## src/rtl/pipe_hazard_ctrl.sv

```systemverilog
// Central stall/flush controller for the six-stage pipeline (F1, F2, D, E, M, W).
// Prioritises dmem wait, divide, redirect, pending redirect, load-use and imem wait.
module pipe_hazard_ctrl #(
   parameter int DIV_LAT = 8
) (
   input  logic        clk,
   input  logic        nrst,
   input  logic        imem_ready,
   input  logic        dmem_ready,
   input  logic        m_mem_req,
   input  logic        e_redirect,
   input  logic [31:0] e_target,
   input  logic        e_div,
   input  logic        e_mem_read,
   input  logic [4:0]  e_rd,
   input  logic [4:0]  d_rs1,
   input  logic [4:0]  d_rs2,
   input  logic        d_use_rs1,
   input  logic        d_use_rs2,
   output logic        pc_stall,
   output logic        pc_redirect,
   output logic [31:0] pc_target,
   output logic        f1f2_stall,
   output logic        f1f2_flush,
   output logic        f2d_stall,
   output logic        f2d_flush,
   output logic        de_stall,
   output logic        de_flush,
   output logic        em_stall,
   output logic        em_flush,
   output logic        mw_flush,
   output logic        div_done
);

   localparam int CW = $clog2(DIV_LAT);

   typedef enum logic [1:0] {IDLE, BUSY, DONE} state_t;

   typedef struct packed {
      logic        pc_stall;
      logic        pc_redirect;
      logic [31:0] pc_target;
      logic        f1f2_stall;
      logic        f1f2_flush;
      logic        f2d_stall;
      logic        f2d_flush;
      logic        de_stall;
      logic        de_flush;
      logic        em_stall;
      logic        em_flush;
      logic        mw_flush;
   } ctl_t;

   state_t          state, state_nxt;
   logic [CW-1:0]   cnt, cnt_nxt;
   logic            redir_pend, pend_nxt;
   logic [31:0]     redir_tgt, tgt_nxt;
   ctl_t            ctl;

   logic dmem_wait, div_busy, load_use;

   assign dmem_wait = m_mem_req & ~dmem_ready;
   assign div_busy  = (state == IDLE && e_div) || (state == BUSY);
   assign load_use  = e_mem_read && (e_rd != 5'd0) &&
                      ((d_use_rs1 && d_rs1 == e_rd) || (d_use_rs2 && d_rs2 == e_rd));

   // Divide latency FSM; a dmem wait freezes it wherever it stands.
   always_comb begin
      // NOTE: every signal written here gets a default first, so no latch is inferred.
      state_nxt = state;
      cnt_nxt   = cnt;
      case (state)
         IDLE: if (e_div && !dmem_wait) begin
            state_nxt = BUSY;
            cnt_nxt   = CW'(DIV_LAT - 1);
         end
         BUSY: if (!dmem_wait) begin
            if (cnt == CW'(1)) begin
               state_nxt = DONE;
               cnt_nxt   = '0;
            end else begin
               cnt_nxt = cnt - 1'b1;
            end
         end
         DONE: if (!dmem_wait) state_nxt = IDLE;
         default: state_nxt = IDLE;
      endcase
   end

   always_comb begin
      ctl      = '0;
      pend_nxt = redir_pend;
      tgt_nxt  = redir_tgt;
      if (dmem_wait) begin
         ctl.pc_stall   = 1'b1;
         ctl.f1f2_stall = 1'b1;
         ctl.f2d_stall  = 1'b1;
         ctl.de_stall   = 1'b1;
         ctl.em_stall   = 1'b1;
         ctl.mw_flush   = 1'b1;
      end else if (div_busy) begin
         ctl.pc_stall   = 1'b1;
         ctl.f1f2_stall = 1'b1;
         ctl.f2d_stall  = 1'b1;
         ctl.de_stall   = 1'b1;
         ctl.em_flush   = 1'b1;
      end else if (e_redirect) begin
         ctl.f2d_flush = 1'b1;
         ctl.de_flush  = 1'b1;
         if (imem_ready) begin
            // Taken directly, so any older pending target is stale.
            ctl.pc_redirect = 1'b1;
            ctl.pc_target   = e_target;
            ctl.f1f2_flush  = 1'b1;
            pend_nxt        = 1'b0;
         end else begin
            ctl.pc_stall   = 1'b1;
            ctl.f1f2_stall = 1'b1;
            pend_nxt       = 1'b1;
            tgt_nxt        = e_target;
         end
      end else if (redir_pend) begin
         if (imem_ready) begin
            ctl.pc_redirect = 1'b1;
            ctl.pc_target   = redir_tgt;
            ctl.f1f2_flush  = 1'b1;
            pend_nxt        = 1'b0;
         end else begin
            ctl.pc_stall   = 1'b1;
            ctl.f1f2_stall = 1'b1;
            ctl.f2d_flush  = 1'b1;
         end
      end else if (load_use) begin
         ctl.pc_stall   = 1'b1;
         ctl.f1f2_stall = 1'b1;
         ctl.f2d_stall  = 1'b1;
         ctl.de_flush   = 1'b1;
      end else if (!imem_ready) begin
         ctl.pc_stall   = 1'b1;
         ctl.f1f2_stall = 1'b1;
         ctl.f2d_flush  = 1'b1;
      end
   end

   always_ff @(posedge clk) begin
      // NOTE: sequential state uses non-blocking assignments so all registers update together.
      if (!nrst) begin
         state      <= IDLE;
         cnt        <= '0;
         redir_pend <= 1'b0;
         redir_tgt  <= '0;
      end else begin
         state      <= state_nxt;
         cnt        <= cnt_nxt;
         redir_pend <= pend_nxt;
         redir_tgt  <= tgt_nxt;
      end
   end

   // All outputs are forced low while reset is held.
   assign pc_stall    = nrst & ctl.pc_stall;
   assign pc_redirect = nrst & ctl.pc_redirect;
   assign pc_target   = nrst ? ctl.pc_target : 32'd0;
   assign f1f2_stall  = nrst & ctl.f1f2_stall;
   assign f1f2_flush  = nrst & ctl.f1f2_flush;
   assign f2d_stall   = nrst & ctl.f2d_stall;
   assign f2d_flush   = nrst & ctl.f2d_flush;
   assign de_stall    = nrst & ctl.de_stall;
   assign de_flush    = nrst & ctl.de_flush;
   assign em_stall    = nrst & ctl.em_stall;
   assign em_flush    = nrst & ctl.em_flush;
   assign mw_flush    = nrst & ctl.mw_flush;
   assign div_done    = nrst & (state == DONE);

endmodule

```

## config.mk

```make
export PLATFORM = asap7
export DESIGN_NAME = pipe_hazard_ctrl
export DESIGN_NICKNAME = d
export VERILOG_FILES = /design/src/rtl/pipe_hazard_ctrl.sv
export SDC_FILE = /design/constraint.sdc
export NUM_CORES = 1
export LEC_CHECK = 0
export ABC_AREA = 1
export BUFFER_PORTS_ARGS = -buffer_cell BUFx2_ASAP7_75t_R
export CORE_MARGIN = 1
export CORE_UTILIZATION = 56
export CORNER = WC
export CTS_CLUSTER_SIZE = 28
export DETAILED_ROUTE_END_ITERATION = 16
export PLACE_DENSITY = 0.86
export SETUP_SLACK_MARGIN = 2.0
export SKIP_LAST_GASP = 1
export SLEW_MARGIN = 25
export SYNTH_ARGS = -nofsm -noshare
export SYNTH_HDL_FRONTEND = slang
export SYNTH_SLANG_ARGS = --single-unit
export TNS_END_PERCENT = 1
```

## constraint.sdc

```tcl
# times in ps, capacitances in fF
create_clock -name clk -period 910 [get_ports clk]
set_clock_uncertainty 20 [all_clocks]
set_input_delay 45.5 -clock clk [delete_from_list [all_inputs] [get_ports clk]]
set_output_delay 45.5 -clock clk [all_outputs]
set_load 1 [all_outputs]
```

==> impl_metrics.env, run 1 <==
export IMPL_htree_levels=2
export IMPL_synth_top_cell_by_area="DFFHQNx1"
export IMPL_synthTopCellsByArea="DFFHQNx1 (26%), AND2x2 (14%), OAI21x1 (10%)"
export IMPL_vias_in_the_first_global_route=3321
export IMPL_worst_endpoint_data_arrival_time_ps=536
export IMPL_globalRouteTotalUtil=0.09376
export IMPL_place_port_buffers=100
export IMPL_layout_drive_gt1_share=0.5708
export IMPL_synthArstFlopShare=0
export IMPL_period_share=0.6605
export IMPL_fp_row_count=32
export IMPL_die_w_um=10.73
export IMPL_grt_setup_unrepaired="false"
export IMPL_syn_cell_area_um2=42.65
export IMPL_synth_yosys_seq_area_share=0.2598
export IMPL_cts_resized=0
export IMPL_crit_path_start_kind="register"
export IMPL_crit_required_ps=845
export IMPL_grt_start_max_net_pins=34
export IMPL_fmaxAchievable_ghz=1.664
export IMPL_drc=0
export IMPL_outcome="finished, final reports clean"
export IMPL_wl_per_cell_um=1.537
export IMPL_antenna_diode_count=0
export IMPL_post_cts_setup_buffer_count=0
export IMPL_drt_pre_antenna_iters=4
export IMPL_synth_cells_most_frequent="AND2x2 (70), INVx1 (49), DFFHQNx1 (38), OAI21x1 (38), AO32x1 (32)"
export IMPL_dp_slack_ps=402.6
export IMPL_worst_pin_slew_ps=153.3
export IMPL_yosys_area_share_adder=0
export IMPL_initial_utilization=0.5677
export IMPL_via_count=3358
export IMPL_global_route_overflow_total=0
export IMPL_postRouteAntennaNets=0
export IMPL_synthDistinctLibCells=25
export IMPL_slew_limit_headroom=0.5211
export IMPL_synth_compound_area_frac=0.2284
export IMPL_final_net_count=544
export IMPL_dominantRegCellSynth="DFFHQNx1"
export IMPL_tns_ps=0
export IMPL_synth_comb_area_leader="simple AND/OR/NAND/NOR gates"
export IMPL_fin_crit_ps=601.0
export IMPL_power_density_relative_to_cell_area_mw_per_mm2=1826
export IMPL_max_cap_viol_count=0
export IMPL_drt_iter0_drc=89
export IMPL_ff_latch_area_um2=11.08
export IMPL_synth_xor_xnor_area_share=0.06017
export IMPL_layout_setup_ws_ps=309.0
export IMPL_floorplan_die_height_um=10.73
export IMPL_n_fill_cell=410
export IMPL_timing_hold_worst_class="in -> reg"
export IMPL_report_final_hold_viol_count=0
export IMPL_multiInputGateArea_um2=26.71
export IMPL_dp_final_hpwl_um=640
export IMPL_yosys_register_bits=38
export IMPL_grt_first_pass_wirelength_um=1406
export IMPL_timing_worst_setup_path_type="reg -> out"
export IMPL_cts_hold_buffers=40
export IMPL_synth_top_cell_area_share=0.2598
export IMPL_cts_tree="done"
export IMPL_postSynthNetCount=414
export IMPL_die_area_um2=115.0
export IMPL_clk_path_buf_depth=2
export IMPL_finalWeightedCongestion=0.5403
export IMPL_vias_per_cell=6.094
export IMPL_synth_simple_gate_area_frac=0.3378
export IMPL_postSynthCellCount=357
export IMPL_core_area_um2=75.12
export IMPL_avgSynthCellArea_um2=0.1195
export IMPL_maxSlewViolCount=0
export IMPL_numClockSinks=38
export IMPL_setup_violations_final=0
export IMPL_ioPinCount=101
export IMPL_cts_buffer_count=5
export IMPL_setup_worst_path_end_class="output pin"
export IMPL_whs_ps=3.927
export IMPL_clock_latency_ps=76
export IMPL_synthToLayoutAreaGrowth_pct=26.19
export IMPL_post_synth_top_count_cell="AND2x2"
export IMPL_ir_drop_worst_case_vdd_uv=713.5
export IMPL_leakage_nw=695.8
export IMPL_post_cts_clock_slew_at_the_launch_and_capture_registers_of_the_worst_setup_and_hold_paths_ps=50
export IMPL_crit_path_max_fanout=21
export IMPL_yosysWarnings=1
export IMPL_routed_wirelength_um=847
export IMPL_clock_tree_root_driver_cell="BUFx2"
-- flip-flops by register name (all words and copies together) (netlist names) --
| signal | flops |
|---|---|
| cnt | 3 |
| redir_tgt | 32 |
| state | 2 |
| redir_pend | 1 |
-- cells by family after synthesis --
logic type / after synthesis
xor gates and xnor gates: 16
DFF: 38
buffers and inverters: 77
AOI/OAI and AO/OA: 85
and+or+nand+nor: 141
-- per-stage QoR --
| step | power, mW | area (um^2) | instances | util |
|---|---|---|---|---|
| floorplan | 0.07302 | 42.65 | 357 | - |
| global placement | 0.07914 | 49.40 | 497 | 0.6576 |
| detailed placement | 0.08000 | 50.24 | 502 | 0.6689 |
| CTS | 0.09858 | 53.67 | 549 | 0.7145 |
| global route | 0.1017 | 53.81 | 551 | 0.7164 |
| finish | 0.09826 | 53.81 | 551 | 0.7164 |
-- cell usage in the layout (no fill, tap or decap) --
master,instances
AND2x2,70
NOR3x1,2
OAI21x1,38
AND3x1,3
BUFx3,1
AO21x2,1
AO32x1,32
INVx3,1
NAND2x2,1
NOR2x2,29
OA21x2,3
BUFx2,151
AND4x1,1
NAND3x1,2
NOR2x1,16
AO21x1,4
BUFx6f,3
DFFHQNx1,38
BUFx10,2
XOR2x2,6
INVx1,49
NAND2x1,14
OR3x1,2
AOI21x1,7
XNOR2x2,10
OR4x1,1
-- critical path, stage by stage, from the launching register on --
cell	delay, ps
DFFHQNx1	123
AO21x2	56
OAI21x1	35
NOR2x1	75
BUFx2	93
AND2x2	45
BUFx2	29
-- final timing paths --
path / slack (ps) / end / from / cells past startpoint
max: 309 / pc_target[18] / state[0]$_SDFFE_PN0P_ / 6
min: 4 / redir_tgt[4]$_SDFFE_PN0P_ / e_target[4] / 4
max reg2reg: 407 / redir_tgt[14]$_SDFFE_PN0P_ / state[1]$_SDFFE_PN0P_ / 8
min reg2reg: 77 / redir_pend$_SDFFE_PN0P_ / redir_pend$_SDFFE_PN0P_ / 1
-- power by group --
part	internal (mW)	switching [mW]	leakage [nW]
logic	0.0178	0.0182	589
clock network	0.00606	0.0114	6.60
registers	0.0424	0.00173	101
-- final cells by class --
cell class | count | share of cell area
clock buffers | 7 | 0.009483
inverters | 50 | 0.04118
multi-input cells | 242 | 0.4963
flip-flops and latches | 38 | 0.2059
well taps | 64 | 0.03468
repair buffers | 150 | 0.2124
-- metal layers --
metal	up-vias	global-route usage	routed length, um
M7	-	0	0
M6	0	0	0
M5	0	0.03301	43
M4	49	0.05229	117
M3	210	0.1926	408
M2	1685	0.1804	277
M1	1414	-	-
Note: power is estimated with default switching activity, not from simulation.
==> inputs of run 2 (changes only) <==
- CORE_UTILIZATION: 56 -> 53
- PLACE_DENSITY: 0.86 -> 0.82
- clock period: 910 -> 555 ps (I/O delays scaled with it)
==> run 2 against run 1 <==
Worst hold slack improved by 4.2 ps. Via count rose by 6.6%. Clock power rose by 68%. Worst setup slack got worse by 270 ps. Cell area rose by 5.0%. Routed wire length rose by 7.9%. Count of clock-buffer cells in the layout did not move. Cell count rose by 6.4%. Die area rose by 4.6%. Sequential share of layout area fell by 0.99 points. Utilization rose by 1.8 points. Critical endpoint is now pc_target[31].
==> impl_metrics.env, run 2 (synthesis gave the netlist of run 1 again) <==
export IMPL_crit_required_ps=507
export IMPL_max_ffs_per_register=32
export IMPL_floorplan_die_height_um=10.97
export IMPL_via_count=3580
export IMPL_die_w_um=10.97
export IMPL_rr_worst_depth=8
export IMPL_finalInstanceArea_um2=56.53
export IMPL_dp_final_hpwl_um=658.3
export IMPL_dp_slack_ps=105.7
export IMPL_cts_buffer_count=5
export IMPL_wl_per_cell_um=1.560
export IMPL_postRouteAntennaNets=0
export IMPL_fin_crit_ps=515.8
export IMPL_n_fill_cell=396
export IMPL_worst_pin_slew_ps=150.7
export IMPL_timing_hold_worst_class="in -> reg"
export IMPL_power_density_relative_to_cell_area_mw_per_mm2=2925
export IMPL_ir_drop_worst_case_vdd_uv=1024
export IMPL_clk_path_buf_depth=2
export IMPL_layout_cells_most_common_list="BUFx2 (183), AND2x2 (70), INVx1 (49), OAI21x1 (38), DFFHQNx1 (38)"
export IMPL_critPathTopFamily="flip-flops"
export IMPL_whs_ps=8.132
export IMPL_cts_tree="done"
export IMPL_drt_pre_antenna_iters=3
export IMPL_grt_start_max_net_pins=34
export IMPL_timing_critical_path_cells="AO21x2 -> OAI21x1 -> NOR2x2 -> BUFx6f -> AND2x2 -> BUFx2"
export IMPL_global_route_overflow_total=0
export IMPL_place_port_buffers=100
export IMPL_timing_critical_path_buf_inv=2
export IMPL_timing_worst_setup_path_type="reg -> out"
export IMPL_synthToLayoutAreaGrowth_pct=32.55
export IMPL_numClockSinks=38
export IMPL_setup_worst_path_end_class="output pin"
export IMPL_fmaxAchievable_ghz=1.939
export IMPL_grt_first_pass_wirelength_um=1550
export IMPL_max_cap_viol_count=0
export IMPL_core_area_um2=76.98
export IMPL_routed_wirelength_um=914
export IMPL_m3_usage=0.1976
export IMPL_final_net_count=579
export IMPL_die_area_um2=120.3
export IMPL_m4_usage=0.04196
export IMPL_post_route_util=0.7343
export IMPL_layout_cells_non_filler=586
export IMPL_vias_in_the_first_global_route=3704
export IMPL_tns_ps=0
export IMPL_worst_hold_path_endpoint="redir_tgt[23]$_SDFFE_PN0P_"
export IMPL_largestRegisters="redir_tgt (32), cnt (3), state (2)"
export IMPL_layout_drive_gt1_share=0.6015
export IMPL_clock_latency_ps=78
export IMPL_rr_endpoint="redir_tgt[27]$_SDFFE_PN0P_"
export IMPL_critical_path_slowest_cell="DFFHQNx1"
export IMPL_layout_setup_ws_ps=39.16
export IMPL_worst_r2r_setup_slack_ps=65
export IMPL_report_final_hold_viol_count=0
export IMPL_finalWeightedCongestion=0.5326
export IMPL_grt_util_m2=0.1921
export IMPL_most_frequent_standard_cell_in_the_layout_excluding_fill_and_tap_cells="BUFx2"
export IMPL_worst_path_largest_cell_delay_ps=122
export IMPL_crit_path_start_kind="register"
export IMPL_setup_violations_final=0
export IMPL_htree_levels=2
export IMPL_drc=0
export IMPL_worstHoldPathCells=5
export IMPL_outcome="finished, final reports clean"
export IMPL_grt_setup_unrepaired="false"
export IMPL_worstReg2RegStart="state[0]$_SDFFE_PN0P_"
export IMPL_post_layout_total_power_uw=165.4
export IMPL_globalRouteTotalUtil=0.09543
export IMPL_largest_register="redir_tgt"
export IMPL_globalRoute_busiestLayer="M3"
export IMPL_clock_tree_root_driver_cell="BUFx2"
export IMPL_fp_row_count=32
export IMPL_antenna_diode_count=0
export IMPL_placedInstanceArea_um2=50.34
export IMPL_drt_iter0_drc=80
export IMPL_ioPinCount=101
export IMPL_worst_endpoint_data_arrival_time_ps=468
export IMPL_dp_cells=502
export IMPL_slew_limit_headroom=0.5292
export IMPL_maxSlewViolCount=0
export IMPL_post_cts_clock_slew_at_the_launch_and_capture_registers_of_the_worst_setup_and_hold_paths_ps=55
export IMPL_initial_utilization=0.5540
export IMPL_period_share=0.9294
export IMPL_leakage_nw=736.0
export IMPL_multiInputGateArea_um2=26.77
export IMPL_ff_latch_area_um2=11.08
export IMPL_hp_start="e_target[23]"
export IMPL_vias_per_cell=6.109
export IMPL_crit_path_max_fanout=23
[run 2: changes by cell type in the layout (fill, tap and decap cells not counted)]
cell and change:
NOR2x2 +1, BUFx2 +32, BUFx10 -1, BUFx3 +3, NOR2x1 -1, BUFx12f +1
[run 2: worst max path at each step]
stage	start	end	depth (start not counted)
floorplan	state[1]$_SDFFE_PN0P_	redir_tgt[16]$_SDFFE_PN0P_	8
global placement	state[1]$_SDFFE_PN0P_	redir_tgt[28]$_SDFFE_PN0P_	8
detailed placement	state[1]$_SDFFE_PN0P_	redir_tgt[2]$_SDFFE_PN0P_	8
CTS	state[0]$_SDFFE_PN0P_	pc_target[24]	6
global route	state[1]$_SDFFE_PN0P_	pc_target[10]	7
finish	state[0]$_SDFFE_PN0P_	pc_target[31]	6
[run 2: routing by layer]
metal	up-vias	wire length [um]	part of all wire
M1	1484	-	-
M2	1831	313	0.34
M3	218	453	0.50
M4	47	105	0.11
M5	0	41	0.045
M6	0	0	0
M7	-	0	0
[run 2: timing repair]
action	CTS	global route
setup endpoints to repair	0	23
resized for setup	0	1
setup buffers	0	0
hold buffers	77	0
endpoints found under the hold margin	36	0
[run 2: area by class of cell]
cell class              count  share of cell area
flip-flops and latches     38              0.1960
well taps                  64             0.03302
multi-input cells         242              0.4736
repair buffers            185              0.2492
clock buffers               7            0.009028
inverters                  50             0.03921
[run 2: report_power, final]
| part | internal (mW) | switching, mW |
|---|---|---|
| combinational | 0.0319 | 0.0310 |
| clock | 0.00995 | 0.0195 |
| sequential | 0.0694 | 0.00282 |
[run 2: worst register-to-register path, stage by stage, from the launching register on]
cell	delay, ps
DFFHQNx1	122
AO21x2	60
OAI21x1	29
INVx3	29
NAND2x2	57
BUFx3	77
OAI21x1	25
BUFx2	37
NOR2x2	13
==> inputs of run 3 (changes only) <==
- ABC_AREA: 1 -> unset
- clock period: 555 -> 510 ps (I/O delays scaled with it)
==> run 3 against run 2 <==
The flow now finishes with violations (setup timing). Flip-flop and latch count is the same. Non-clock buffer count down 55. Register-to-register slack better by 13 ps. Via count fell by 3.0%. Count of clock-buffer cells in the layout grew 1.
==> impl_metrics.env, run 3 <==
export IMPL_crit_required_ps=465
export IMPL_crit_path_max_fanout=35
export IMPL_synth_comb_area_leader="buffers and inverters"
export IMPL_die_area_um2=118.0
export IMPL_dominantRegCellSynth="DFFHQNx1"
export IMPL_worst_pin_slew_ps=175.5
export IMPL_synthDistinctLibCells=25
export IMPL_ir_drop_worst_case_vdd_uv=1184
export IMPL_global_route_overflow_total=0
export IMPL_die_w_um=10.86
export IMPL_net_sw_frac=0.2800
export IMPL_worstReg2RegStart="state[0]$_SDFFE_PN0P_"
export IMPL_dp_cells=444
export IMPL_layout_cells_most_common_list="BUFx2 (135), INVx1 (41), AND2x2 (38), OA211x2 (37), DFFHQNx1 (37)"
export IMPL_grt_first_pass_wirelength_um=1438
export IMPL_vias_per_cell=7.358
export IMPL_whs_ps=1.759
export IMPL_ioPinCount=101
export IMPL_synth_cells_most_frequent="BUFx2 (43), INVx1 (42), AND2x2 (38), DFFHQNx1 (38), OA211x2 (37)"
export IMPL_yosys_register_bits=38
export IMPL_synth_top_cell_by_area="DFFHQNx1"
export IMPL_post_synth_top_count_cell="BUFx2"
export IMPL_globalRouteTotalUtil=0.08982
export IMPL_finalWeightedCongestion=0.5050
export IMPL_worst_path_largest_cell_delay_ps=137
export IMPL_clock_tree_root_driver_cell="BUFx2"
export IMPL_timing_critical_path_cells="INVx5 -> OA21x2 -> OR3x1 -> AO22x1 -> BUFx2"
export IMPL_wl_per_cell_um=1.924
export IMPL_antenna_diode_count=0
export IMPL_postSynthNetCount=401
export IMPL_grt_start_max_net_pins=38
export IMPL_initial_utilization=0.5474
export IMPL_clk_path_buf_depth=2
export IMPL_numClockSinks=38
export IMPL_cts_buffer_count=5
export IMPL_synth_top_cell_area_share=0.2662
export IMPL_max_ffs_per_register=32
export IMPL_max_cap_viol_count=0
export IMPL_layout_cells_non_filler=472
export IMPL_setup_violations_final=4
export IMPL_layout_setup_ws_ps=-13.24
export IMPL_sequential_share_of_power=0.478
export IMPL_violations_in_the_final_reports="setup timing"
export IMPL_combPwrFrac=0.266
export IMPL_layout_drive_gt1_share=0.5760
export IMPL_cts_tree="done"
export IMPL_post_cts_setup_buffer_count=0
export IMPL_synthToLayoutAreaGrowth_pct=10.51
export IMPL_slew_limit_headroom=0.4517
export IMPL_fp_row_count=32
export IMPL_worst_setup_path_startpoint="state[0]$_SDFFE_PN0P_"
export IMPL_drt_pre_antenna_iters=4
export IMPL_maxSlewViolCount=0
export IMPL_setup_worst_path_end_class="output pin"
export IMPL_yosysWarnings=1
export IMPL_period_share=1.026
export IMPL_power_density_relative_to_cell_area_mw_per_mm2=3483
export IMPL_fmaxAchievable_ghz=1.911
export IMPL_syn_cell_area_um2=41.63
export IMPL_final_net_count=464
export IMPL_floorplan_die_height_um=10.86
export IMPL_most_frequent_standard_cell_in_the_layout_excluding_fill_and_tap_cells="BUFx2"
export IMPL_report_final_hold_viol_count=0
export IMPL_avgSynthCellArea_um2=0.1210
export IMPL_drc=0
export IMPL_grt_setup_unrepaired="true"
export IMPL_dp_final_hpwl_um=625.8
export IMPL_place_port_buffers=100
export IMPL_drt_iter0_drc=143
export IMPL_yosys_area_share_adder=0
export IMPL_via_count=3473
export IMPL_cellInternalPower_uw=114.8
export IMPL_outcome="finished, violations left"
export IMPL_routed_wirelength_um=908
export IMPL_synth_simple_gate_area_frac=0.2291
export IMPL_power_clock_fraction=0.256
export IMPL_post_route_util=0.6049
export IMPL_timing_worst_setup_path_type="reg -> out"
export IMPL_timing_hold_worst_class="in -> reg"
export IMPL_synthArstFlopShare=0
export IMPL_vias_in_the_first_global_route=3215
export IMPL_synth_xor_xnor_area_share=0.03853
export IMPL_post_layout_total_power_uw=160.2
export IMPL_hp_start="nrst"
export IMPL_htree_levels=2
export IMPL_n_fill_cell=452
export IMPL_leakage_nw=596.4
export IMPL_post_cts_clock_slew_at_the_launch_and_capture_registers_of_the_worst_setup_and_hold_paths_ps=52
export IMPL_largestRegisters="redir_tgt (32), cnt (3), state (2)"
export IMPL_synthTopCellsByArea="DFFHQNx1 (27%), BUFx6f (11%), OA211x2 (10%)"
export IMPL_switching_power_uw=44.87
export IMPL_crit_path_start_kind="register"
export IMPL_fin_crit_ps=523.2
export IMPL_synth_yosys_seq_area_share=0.2662
export IMPL_largest_register="redir_tgt"
export IMPL_postRouteAntennaNets=0
export IMPL_postSynthCellCount=344
export IMPL_critical_path_slowest_cell="DFFHQNx2"
export IMPL_synth_compound_area_frac=0.2329
export IMPL_clock_latency_ps=78
export IMPL_tns_ps=-47.99
export IMPL_worst_endpoint_data_arrival_time_ps=478
export IMPL_core_area_um2=76.05
run 3: final cells by class:
type / count / area [um^2] / share of cell area
clock buffer: 8 / 0.7582 / 0.01648
inverter: 43 / 1.954 / 0.04247
multi-input combinational: 189 / 20.83 / 0.4529
sequential: 38 / 11.10 / 0.2412
tap: 64 / 1.866 / 0.04057
timing repair buffer: 130 / 9.492 / 0.2063
run 3: path summary, 6_finish.rpt:
kind / to / slack [ps] / cells after the start
max: f1f2_stall / -13 / 5
max reg2reg: redir_pend$_SDFFE_PN0P_ / 78 / 5
min: cnt[0]$_SDFFE_PN0P_ / 2 / 3
min reg2reg: cnt[0]$_SDFFE_PN0P_ / 83 / 2
run 3: kinds of logic after synthesis:
logic type / Yosys count
AO/OA/AOI/OAI: 83
XOR/XNOR: 10
buffers and inverters: 117
flip-flops: 38
AND/OR/NAND/NOR: 96
run 3: repair_timing:
action                                 CTS  global route
setup endpoints to repair               39            39
pin swaps                                1             0
gates resized for setup                  1             0
cloned                                   0             0
endpoints found under the hold margin    3            17
hold buffers                             3            17
run 3: power groups by stage:
stage | Combinational (mW) | Sequential [mW] | Clock (mW)
2_1_floorplan | 0.0391 | 0.0789 | 0
3_3_place_gp | 0.0398 | 0.0795 | 0
3_5_place_dp | 0.0403 | 0.0796 | 0
4_1_cts | 0.0407 | 0.0766 | 0.0413
5_1_grt | 0.0447 | 0.0769 | 0.0435
6_report | 0.0426 | 0.0766 | 0.0410
run 3: worst max-delay path, delay by kind of cell (launching register included):
| family | cells | cell delay, ps |
|---|---|---|
| and+or+nand+nor | 1 | 62 |
| AOI/OAI and AO/OA | 2 | 145 |
| DFF | 1 | 137 |
| buffers and inverters | 2 | 53 |
run 3: routing by layer:
| layer | share of wire | up-vias | track usage | wire, um |
|---|---|---|---|---|
| M2 | 0.33 | 1757 | 0.1875 | 300 |
| M5 | 0.057 | 0 | 0.03750 | 52 |
| M7 | 0 | - | 0 | 0 |
| M4 | 0.12 | 64 | 0.03544 | 111 |
| M6 | 0 | 0 | 0 | 0 |
| M1 | - | 1356 | - | - |
| M3 | 0.49 | 296 | 0.1777 | 444 |
run 3: through the flow:
step / setup WS [ps] / cell area, um^2
6_report: -13.24 / 46.00
5_1_grt: -32.09 / 46.00
4_1_cts: -10.45 / 44.76
3_5_place_dp: 65.52 / 43.77
3_3_place_gp: 69.23 / 43.77
2_1_floorplan: 112.5 / 41.63
